**config.mk**
```make
export PLATFORM = asap7
export DESIGN_NAME = seven_segment_scanner
export DESIGN_NICKNAME = d
export VERILOG_FILES = /design/src/rtl/seven_segment_scanner.sv
export SDC_FILE = /design/constraint.sdc
export NUM_CORES = 1
export LEC_CHECK = 0
export BUFFER_PORTS_ARGS = -buffer_cell BUFx2_ASAP7_75t_R
export CAP_MARGIN = 15
export CORE_MARGIN = 1
export CORE_UTILIZATION = 40
export CORNER = BC
export CTS_BUF_LIST = BUFx4_ASAP7_75t_R BUFx8_ASAP7_75t_R
export DETAILED_ROUTE_END_ITERATION = 7
export GPL_ROUTABILITY_DRIVEN = 1
export PLACE_DENSITY = 0.61
export REMOVE_ABC_BUFFERS = 1
export SYNTH_ARGS = -nofsm -noshare
export SYNTH_HDL_FRONTEND = slang
export SYNTH_SLANG_ARGS = --single-unit
```
**constraint.sdc**
```tcl
# times in ps, capacitances in fF
create_clock -name i_clock -period 600 [get_ports i_clock]
set_input_delay 30 -clock i_clock [delete_from_list [all_inputs] [get_ports i_clock]]
set_output_delay 30 -clock i_clock [all_outputs]
set_load 2 [all_outputs]
```
**src/rtl/seven_segment_scanner.sv**
```systemverilog
// Time-multiplexed N-digit common-anode hex display driver with a frame-synchronous value swap.
// Define SEVSEG_LZB_EN to blank leading zeros (digit 0 is never blanked).

module seven_segment (
  input  logic [3:0] hex,
  output logic [6:0] seg
);

  // Active-low segments, bit 6 = g ... bit 0 = a.
  always_comb begin
    case (hex)
      4'h0:    seg = 7'h40;
      4'h1:    seg = 7'h79;
      4'h2:    seg = 7'h24;
      4'h3:    seg = 7'h30;
      4'h4:    seg = 7'h19;
      4'h5:    seg = 7'h12;
      4'h6:    seg = 7'h02;
      4'h7:    seg = 7'h78;
      4'h8:    seg = 7'h00;
      4'h9:    seg = 7'h10;
      4'hA:    seg = 7'h08;
      4'hB:    seg = 7'h03;
      4'hC:    seg = 7'h46;
      4'hD:    seg = 7'h21;
      4'hE:    seg = 7'h06;
      default: seg = 7'h0E;
    endcase
  end

endmodule

module seven_segment_scanner #(
  parameter int N_DIGITS     = 4,
  parameter int ON_CYCLES    = 50000,
  parameter int GUARD_CYCLES = 500
) (
  input  logic                  i_clock,
  input  logic                  i_RESET,
  input  logic                  i_enable,
  input  logic [4*N_DIGITS-1:0] i_value,
  input  logic                  i_load,
  output logic                  o_ack,
  output logic [6:0]            o_seg,
  output logic [N_DIGITS-1:0]   o_dig,
  output logic                  o_frame
);

  localparam int MAX_CYCLES = (ON_CYCLES > GUARD_CYCLES) ? ON_CYCLES : GUARD_CYCLES;
  localparam int CW         = $clog2(MAX_CYCLES + 1);
  localparam int IW         = $clog2(N_DIGITS);

  localparam logic [CW-1:0] ON_LAST    = CW'(ON_CYCLES - 1);
  localparam logic [CW-1:0] GUARD_LAST = CW'(GUARD_CYCLES - 1);
  localparam logic [IW-1:0] IDX_LAST   = IW'(N_DIGITS - 1);
  localparam logic [6:0]    SEG_OFF    = 7'h7F;

  typedef enum logic {GUARD, ON} state_t;

  state_t                state_q, state_d;
  logic [IW-1:0]         idx_q, idx_d;
  logic [CW-1:0]         cnt_q, cnt_d;
  logic                  boundary;
  logic                  transfer;

  logic [4*N_DIGITS-1:0] shadow_q;
  logic [4*N_DIGITS-1:0] display_q;
  logic                  pending_q;

  logic [3:0]            cur_nibble;
  logic [6:0]            dec_seg;
  logic [N_DIGITS-1:0]   blank;

  logic [6:0]            seg_d;
  logic [N_DIGITS-1:0]   dig_d;
  logic                  frame_d;
  logic                  ack_d;

  // ---------------------------------------------------------------------------
  // Scan FSM: state register
  // ---------------------------------------------------------------------------
  // NOTE: clocked state uses non-blocking (<=) so every register samples the
  // pre-edge values of the others; blocking here would create order-dependent races.
  always_ff @(posedge i_clock or negedge i_RESET) begin
    if (!i_RESET) begin
      state_q <= GUARD;
      idx_q   <= '0;
      cnt_q   <= '0;
    end else begin
      state_q <= state_d;
      idx_q   <= idx_d;
      cnt_q   <= cnt_d;
    end
  end

  // ---------------------------------------------------------------------------
  // Scan FSM: next state
  // ---------------------------------------------------------------------------
  // NOTE: every always_comb output gets a default on entry; a path that leaves
  // one unassigned would infer a latch.
  always_comb begin
    state_d  = state_q;
    idx_d    = idx_q;
    cnt_d    = cnt_q + 1'b1;
    boundary = 1'b0;
    if (!i_enable) begin
      state_d = GUARD;
      idx_d   = '0;
      cnt_d   = '0;
    end else begin
      unique case (state_q)
        GUARD: begin
          if (cnt_q == GUARD_LAST) begin
            state_d = ON;
            cnt_d   = '0;
          end
        end
        ON: begin
          if (cnt_q == ON_LAST) begin
            state_d = GUARD;
            cnt_d   = '0;
            if (idx_q == IDX_LAST) begin
              idx_d    = '0;
              boundary = 1'b1;
            end else begin
              idx_d = idx_q + 1'b1;
            end
          end
        end
        default: ;
      endcase
    end
  end

  // A disabled display is idle, so any cycle of it is a safe point to swap data.
  assign transfer = pending_q & (boundary | ~i_enable);

  // ---------------------------------------------------------------------------
  // Shadow / display registers
  // ---------------------------------------------------------------------------
  // NOTE: shadow and display are reset on purpose so a fresh board shows zeros
  // rather than power-up garbage; plain data storage would normally stay unreset.
  always_ff @(posedge i_clock or negedge i_RESET) begin
    if (!i_RESET) begin
      shadow_q  <= '0;
      display_q <= '0;
      pending_q <= 1'b0;
    end else begin
      if (transfer) display_q <= shadow_q;
      // A load on the swap edge wins: the old shadow moves, the new one stays pending.
      if (i_load) begin
        shadow_q  <= i_value;
        pending_q <= 1'b1;
      end else if (transfer) begin
        pending_q <= 1'b0;
      end
    end
  end

  // ---------------------------------------------------------------------------
  // Decode and leading-zero blanking
  // ---------------------------------------------------------------------------
  assign cur_nibble = display_q[4*idx_q +: 4];

  seven_segment u_dec (
    .hex (cur_nibble),
    .seg (dec_seg)
  );

`ifdef SEVSEG_LZB_EN
  logic upper_zero;

  always_comb begin
    upper_zero = 1'b1;
    blank      = '0;
    for (int k = N_DIGITS - 1; k >= 1; k--) begin
      upper_zero = upper_zero & (display_q[4*k +: 4] == 4'h0);
      blank[k]   = upper_zero;
    end
  end
`else
  assign blank = '0;
`endif

  // ---------------------------------------------------------------------------
  // Scan FSM: outputs (registered one cycle behind the state)
  // ---------------------------------------------------------------------------
  // Segments reload only during GUARD, so they are settled before the digit lights.
  always_comb begin
    dig_d   = '1;
    seg_d   = o_seg;
    frame_d = boundary;
    ack_d   = transfer;
    if (!i_enable) begin
      seg_d = SEG_OFF;
    end else if (state_q == GUARD) begin
      seg_d = blank[idx_q] ? SEG_OFF : dec_seg;
    end else begin
      dig_d[idx_q] = 1'b0;
    end
  end

  always_ff @(posedge i_clock or negedge i_RESET) begin
    if (!i_RESET) begin
      o_seg   <= SEG_OFF;
      o_dig   <= '1;
      o_ack   <= 1'b0;
      o_frame <= 1'b0;
    end else begin
      o_seg   <= seg_d;
      o_dig   <= dig_d;
      o_ack   <= ack_d;
      o_frame <= frame_d;
    end
  end

endmodule
```
==> impl_metrics.json, run 1 <==
{
  "run_status": "complete, no violations",
  "cts_tree": "done",
  "grt-ovfl-total": 0,
  "drc": 0,
  "p_per_area_nw_per_um2": 6160,
  "grtUsageTotal": 0.0616,
  "crit_family": "flip-flops",
  "reg2reg_from": "idx_q[0]$_DFFE_PN0P_",
  "clock.fmax_mhz": 3830,
  "grt_most_used_layer": "M2",
  "final_nets": 448,
  "wl_m2_um": 366,
  "fin_tns_setup_ps": 0,
  "path_max_fanout": 15,
  "synth_largest_area_cell": "DFFASRHQNx1",
  "required_ps": 634,
  "cts_made_buffers": 9,
  "wl_m3_um": 396,
  "slowest_stage": "DFFASRHQNx1",
  "die_w_um": 13.2,
  "crit_chain": "INVx1, AO211x2, AND4x1, AND3x1, OA31x2",
  "crit_start": "idx_q[0]$_DFFE_PN0P_",
  "crit_buf_inv": 1,
  "synthToLayoutAreaGrowth_pct": 18.0,
  "skew_ps": 2.78,
  "hold_violations": 0,
  "dr.pass1.iters": 4,
  "vias": 3278,
  "grt_use_m2": 0.143,
  "m3_usage": 0.118,
  "stdcell_count": 515,
  "leakage_nw": 26.2,
  "wl_um": 836,
  "port_buffers": 32,
  "syn_area_um2": 50.6,
  "grt_start_max_net_pins": 66,
  "slew_viol_final": 0,
  "cpPeakStageDelay_ps": 74,
  "synth.distinct_cells": 37,
  "htree_levels": 3,
  "relSlewSlack": 0.262,
  "dieArea_um2": 175,
  "critPathKind": "flip-flop to flip-flop",
  "yosys-top-cells-area": "DFFASRHQNx1, OA21x2, AOI21x1",
  "coreArea_um2": 124,
  "grt_first_pass_wirelength_um": 1440,
  "grt_pass1_vias": 3149,
  "layout_setup_ws_ps": 339,
  "initial_utilization": 0.409,
  "pre_cts_slack_ps": 340,
  "fin_crit_sh": 0.435,
  "ys_ff_latch": 65,
  "end_kind": "flip-flop",
  "fin_crit_ps": 261,
  "tightest_slew_ps": 236,
  "synth_common_cells": "DFFASRHQNx1, INVx1, OA21x2",
  "fin_area_um2": 59.7,
  "root_buffer": "BUFx4",
  "min_path_type": "input pin to flip-flop",
  "seq_area_frac_synth": 0.487,
  "drt-wirelength-per-cell_um": 1.62,
  "rows": 41,
  "post-dp-hpwl_um": 582,
  "clk_latency_ps": 46,
  "cap_violations": 0,
  "syn_area_per_cell_um2": 0.159,
  "dp_cells": 483,
  "worst_ep_arrival_time_ps": 295,
  "gp_congestion": 0.519,
  "use_m4": 0.0214,
  "place_area_um2": 56.8,
  "max-clock-path-buffers": 2,
  "final_antenna_net_count": 0,
  "die_h_um": 13.2,
  "ir_worst_vdd_uv": 1910,
  "yosysWarningCount": 1,
  "rsz0062_at_grt": "false",
  "netlist_instances": 319,
  "diodes": 0,
  "wl_m4_um": 52,
  "drive_gt1_frac": 0.330,
  "avgViaCountPerCell": 6.37,
  "yosysTopAreaCellShare": 0.487,
  "io_pins": 33,
  "synthArstFlopShare": 1.00,
  "finalSetupViolCount": 0,
  "ys.flop_type": "DFFASRHQNx1",
  "power_uw": 368,
  "clock-sinks": 65,
  "clk_pin_slew_ps": 17,
  "hp-start": "i_enable",
  "post-cts-setup-buffers": 0,
  "fillers": 651,
  "yosysMostFrequentCell": "DFFASRHQNx1",
  "drtIter0Drc": 79,
  "start_kind": "flip-flop"
}
-- final cells by class --
class	count	area (um2)	area share
Multi-Input combinational cell	213	23.5	0.393
Inverter	26	1.14	0.0190
Clock inverter	4	0.306	0.00513
Clock buffer	12	1.44	0.0242
Tie cell	65	2.84	0.0476
Timing Repair Buffer	48	3.50	0.0586
Sequential cell	65	24.6	0.413
Tap cell	82	2.39	0.0400
-- metrics by stage --
| step | hold WS [ps] | util |
|---|---|---|
| 2_1_floorplan | 4.21 | - |
| 3_3_place_gp | 38.0 | 0.459 |
| 3_5_place_dp | 38.5 | 0.459 |
| 4_1_cts | 4.66 | 0.483 |
| 5_1_grt | 3.01 | 0.483 |
| 6_report | 6.01 | 0.483 |
-- placed cells by master, fill, tap and decap left out --
cell and instances:
OR4x2 1, AND5x1 2, BUFx2 48, OR3x4 1, AND3x1 13, NOR2x2 1, OA21x2 21, TIEHIx1 65
OR2x2 6, BUFx8 3, BUFx4 9, NAND2x1 16, OAI21x1 5, AO32x1 1, AOI21x1 17, AOI211x1 5
NAND3x1 3, OA33x2 1, AND2x2 20, OA211x2 8, AO221x1 3, AOI22x1 1, INVx2 2, OR4x1 8
XNOR2x2 3, AO31x2 2, INVx1 26, XOR2x2 3, OR5x1 1, INVx4 1, INVx5 1, OA31x2 3
DFFASRHQNx1 65, NOR2x1 20, AO21x1 19, OR3x1 15, OA22x2 2, AND4x1 5, AO211x2 7
-- worst reg2reg max path: stages (launching register included) --
cell and delay (ps):
DFFASRHQNx1 74, INVx1 65, AO211x2 41, AND4x1 29
AND3x1 20, OA31x2 20
-- flip-flops by register name, indices dropped and copies added (netlist names) --
register and count:
pending_q 1, o_dig 4, o_seg 7, state_q 1, display_q 16, o_ack 1
shadow_q 16, idx_q 2, cnt_q 16, o_frame 1
-- where the power goes --
part / switching [mW] / internal [mW]
logic: 0.0457 / 0.0437
clock network: 0.0609 / 0.0614
registers: 0.0119 / 0.144
-- logic make-up (layout without fill, tap and decap cells) --
logic type / after synthesis / after routing / synth area share
flip-flops: 65 / 65 / 0.487
XOR/XNOR: 6 / 6 / 0.0190
buffers and inverters: 40 / 90 / 0.0484
AND/OR/NAND/NOR: 112 / 112 / 0.206
other: 1 / 65 / 0.000865
AO/OA/AOI/OAI: 95 / 95 / 0.239
-- metal layers --
layer	vias to the layer above	part of all wire
M1	1275	-
M2	1871	0.44
M3	111	0.47
M4	21	0.062
M5	0	0.025
M6	0	0
M7	-	0
-- final timing paths --
check                      slack [ps]                    end  cells past startpoint
setup / recovery                  339   o_seg[1]$_DFFE_PN1P_                      5
hold / removal                      6    cnt_q[11]$_DFF_PN0_                      2
setup reg to reg                  339   o_seg[1]$_DFFE_PN1P_                      5
hold reg to reg                    38  pending_q$_DFFE_PN0P_                      1
max in group asynchronous         493   o_seg[4]$_DFFE_PN1P_                      1
min in group asynchronous          26     cnt_q[7]$_DFF_PN0_                      1
-- repair_timing --
item	4_1_cts	5_1_grt
hold endpoints to repair	16	0
hold buffers	16	0
resized for setup	0	0
endpoints found under the setup margin	0	0
(Power assumes the default switching activity.)
==> inputs of run 2 (changes only) <==
- PLACE_DENSITY: 0.61 -> 0.63
- clock period: 600 -> 220 ps (I/O delays scaled with it)
==> run 2 against run 1 <==
Against the previous run:
- critical path depth up 1
- non-clock buffer count is 61 higher
- flip-flop and latch count did not move
- fmax up 23%
- first-iteration DRC count grew 14%
- critical endpoint is now display_q[3]$_DFFE_PN0P_
- cell count rose by 12%
- clock skew fell by 0.38 ps
- utilization up 3.8 points
- clock power increased by 140%
- highest routed layer unchanged
- clock-buffer cell count unchanged
- hold slack improved by 4.7 ps
- largest power group unchanged
- critical path type unchanged
- combinational power rose to 3.0 times the previous value
==> impl_metrics.json, run 2 (synthesis gave the netlist of run 1 again) <==
{
  "hold_violations": 0,
  "crit_chain": "NOR2x1, NAND3x1, OA31x2, NOR2x2, BUFx6f, AOI21x1",
  "cap_violations": 0,
  "dieArea_um2": 175,
  "finalSetupViolCount": 0,
  "start_kind": "flip-flop",
  "cts_made_buffers": 9,
  "drc": 0,
  "die_w_um": 13.2,
  "final_nets": 509,
  "fin_crit_sh": 0.961,
  "tightest_slew_ps": 116,
  "fillers": 646,
  "slew_viol_final": 0,
  "fin_area_um2": 64.5,
  "clk_pin_slew_ps": 16,
  "slowest_stage": "DFFASRHQNx1",
  "reg.largest.list": "cnt_q x16, display_q x16, shadow_q x16",
  "rows": 41,
  "run_status": "complete, no violations",
  "place_area_um2": 59.0,
  "diodes": 0,
  "final_cell_mix": "BUFx2, DFFASRHQNx1, TIEHIx1, INVx1, OA21x2",
  "rsz0062_at_grt": "false",
  "min_path_type": "input pin to async pin",
  "grtUsageTotal": 0.0678,
  "grt_first_pass_wirelength_um": 1550,
  "io_pins": 33,
  "skew_ps": 2.40,
  "drt-wirelength-per-cell_um": 1.59,
  "dr.pass1.iters": 4,
  "drive_gt1_frac": 0.412,
  "clk_latency_ps": 46,
  "coreArea_um2": 124,
  "end_kind": "flip-flop",
  "max-clock-path-buffers": 2,
  "post-cts-setup-buffers": 0,
  "gp_congestion": 0.534,
  "grt-ovfl-total": 0,
  "grt_pass1_vias": 3409,
  "cts_tree": "done",
  "wl_m3_um": 440,
  "path_max_fanout": 19,
  "synthToLayoutAreaGrowth_pct": 27.4,
  "port_buffers": 32,
  "worst_ep_arrival_time_ps": 243,
  "post-dp-hpwl_um": 633,
  "vias": 3512,
  "leakage_nw": 30.9,
  "p_per_area_nw_per_um2": 15400,
  "cpPeakStageDelay_ps": 52,
  "drtIter0Drc": 90,
  "root_buffer": "BUFx4",
  "fin_util": 0.521,
  "critPathKind": "flip-flop to flip-flop",
  "fin_crit_ps": 211,
  "wl_m2_um": 384,
  "clock-sinks": 65,
  "grt_start_max_net_pins": 38,
  "clock.fmax_mhz": 4730,
  "final_antenna_net_count": 0,
  "wl_m4_um": 65,
  "power_uw": 994,
  "final_common_cell": "BUFx2",
  "wl_um": 913,
  "required_ps": 252,
  "htree_levels": 3,
  "die_h_um": 13.2,
  "relSlewSlack": 0.638,
  "fin_tns_setup_ps": 0,
  "ir_worst_vdd_uv": 5030,
  "initial_utilization": 0.409,
  "avgViaCountPerCell": 6.11
}
==> run 2: cell count changes in the layout (fill, tap and decap cells not counted) <==
cell    change
BUFx3      +18
BUFx8       -2
BUFx2      +39
BUFx4       +2
INVx5       -1
BUFx6f      +4
==> run 2: worst max-delay path: cells and delay by family (launching register included) <==
family | cells | cell delay [ps]
simple gates | 3 | 62
compound gates | 2 | 53
flops | 1 | 52
buf+inv | 1 | 22
==> run 2: final timing paths <==
path / startpoint / end / slack [ps] / cells past startpoint
max: cnt_q[1]$_DFF_PN0_ / display_q[3]$_DFFE_PN0P_ / 9 / 6
min: i_RESET / o_dig[3]$_DFF_PN1_ / 11 / 4
max reg2reg: cnt_q[1]$_DFF_PN0_ / display_q[3]$_DFFE_PN0P_ / 9 / 6
min reg2reg: pending_q$_DFFE_PN0P_ / pending_q$_DFFE_PN0P_ / 39 / 1
max in group asynchronous: i_RESET / shadow_q[7]$_DFFE_PN0P_ / 154 / 5
min in group i_clock: i_value[8] / shadow_q[8]$_DFFE_PN0P_ / 11 / 5
==> run 2: cell type report <==
cell class | instances | area [um2] | area share
timing repair buffer | 109 | 8.50 | 0.132
inverter | 26 | 1.14 | 0.0176
tap | 82 | 2.39 | 0.0371
sequential | 65 | 24.6 | 0.382
multi-input combinational | 213 | 23.5 | 0.364
clock inverter | 3 | 0.204 | 0.00317
tie | 65 | 2.84 | 0.0441
clock buffer | 12 | 1.30 | 0.0201
==> run 2: per-stage QoR <==
| stage | setup slack (ps) | hold slack [ps] | std cells |
|---|---|---|---|
| 3_3_place_gp | 18.5 | 24.8 | 505 |
| 5_1_grt | 1.69 | 8.81 | 575 |
| 2_1_floorplan | -24.0 | -14.8 | 369 |
| 4_1_cts | 11.6 | 0.147 | 574 |
| 3_5_place_dp | 14.6 | 25.0 | 505 |
| 6_report | 8.57 | 10.7 | 575 |
==> run 2: repair_timing <==
| item | in CTS | in global routing |
|---|---|---|
| hold endpoints to repair | 49 | 2 |
| hold buffers | 54 | 1 |
| gates resized for setup | 0 | 0 |
==> run 2: power breakdown <==
part	internal, mW	total [mW]	leakage, nW	switching, mW
combinational	0.138	0.270	22.3	0.132
sequential	0.393	0.426	7.45	0.0322
clock	0.144	0.298	1.12	0.154
==> run 2: layer usage <==
metal,global-route usage,part of all wire
M4,0.0268,0.071
M6,0,0
M3,0.134,0.48
M7,0,0
M5,0.0205,0.024
M2,0.152,0.42
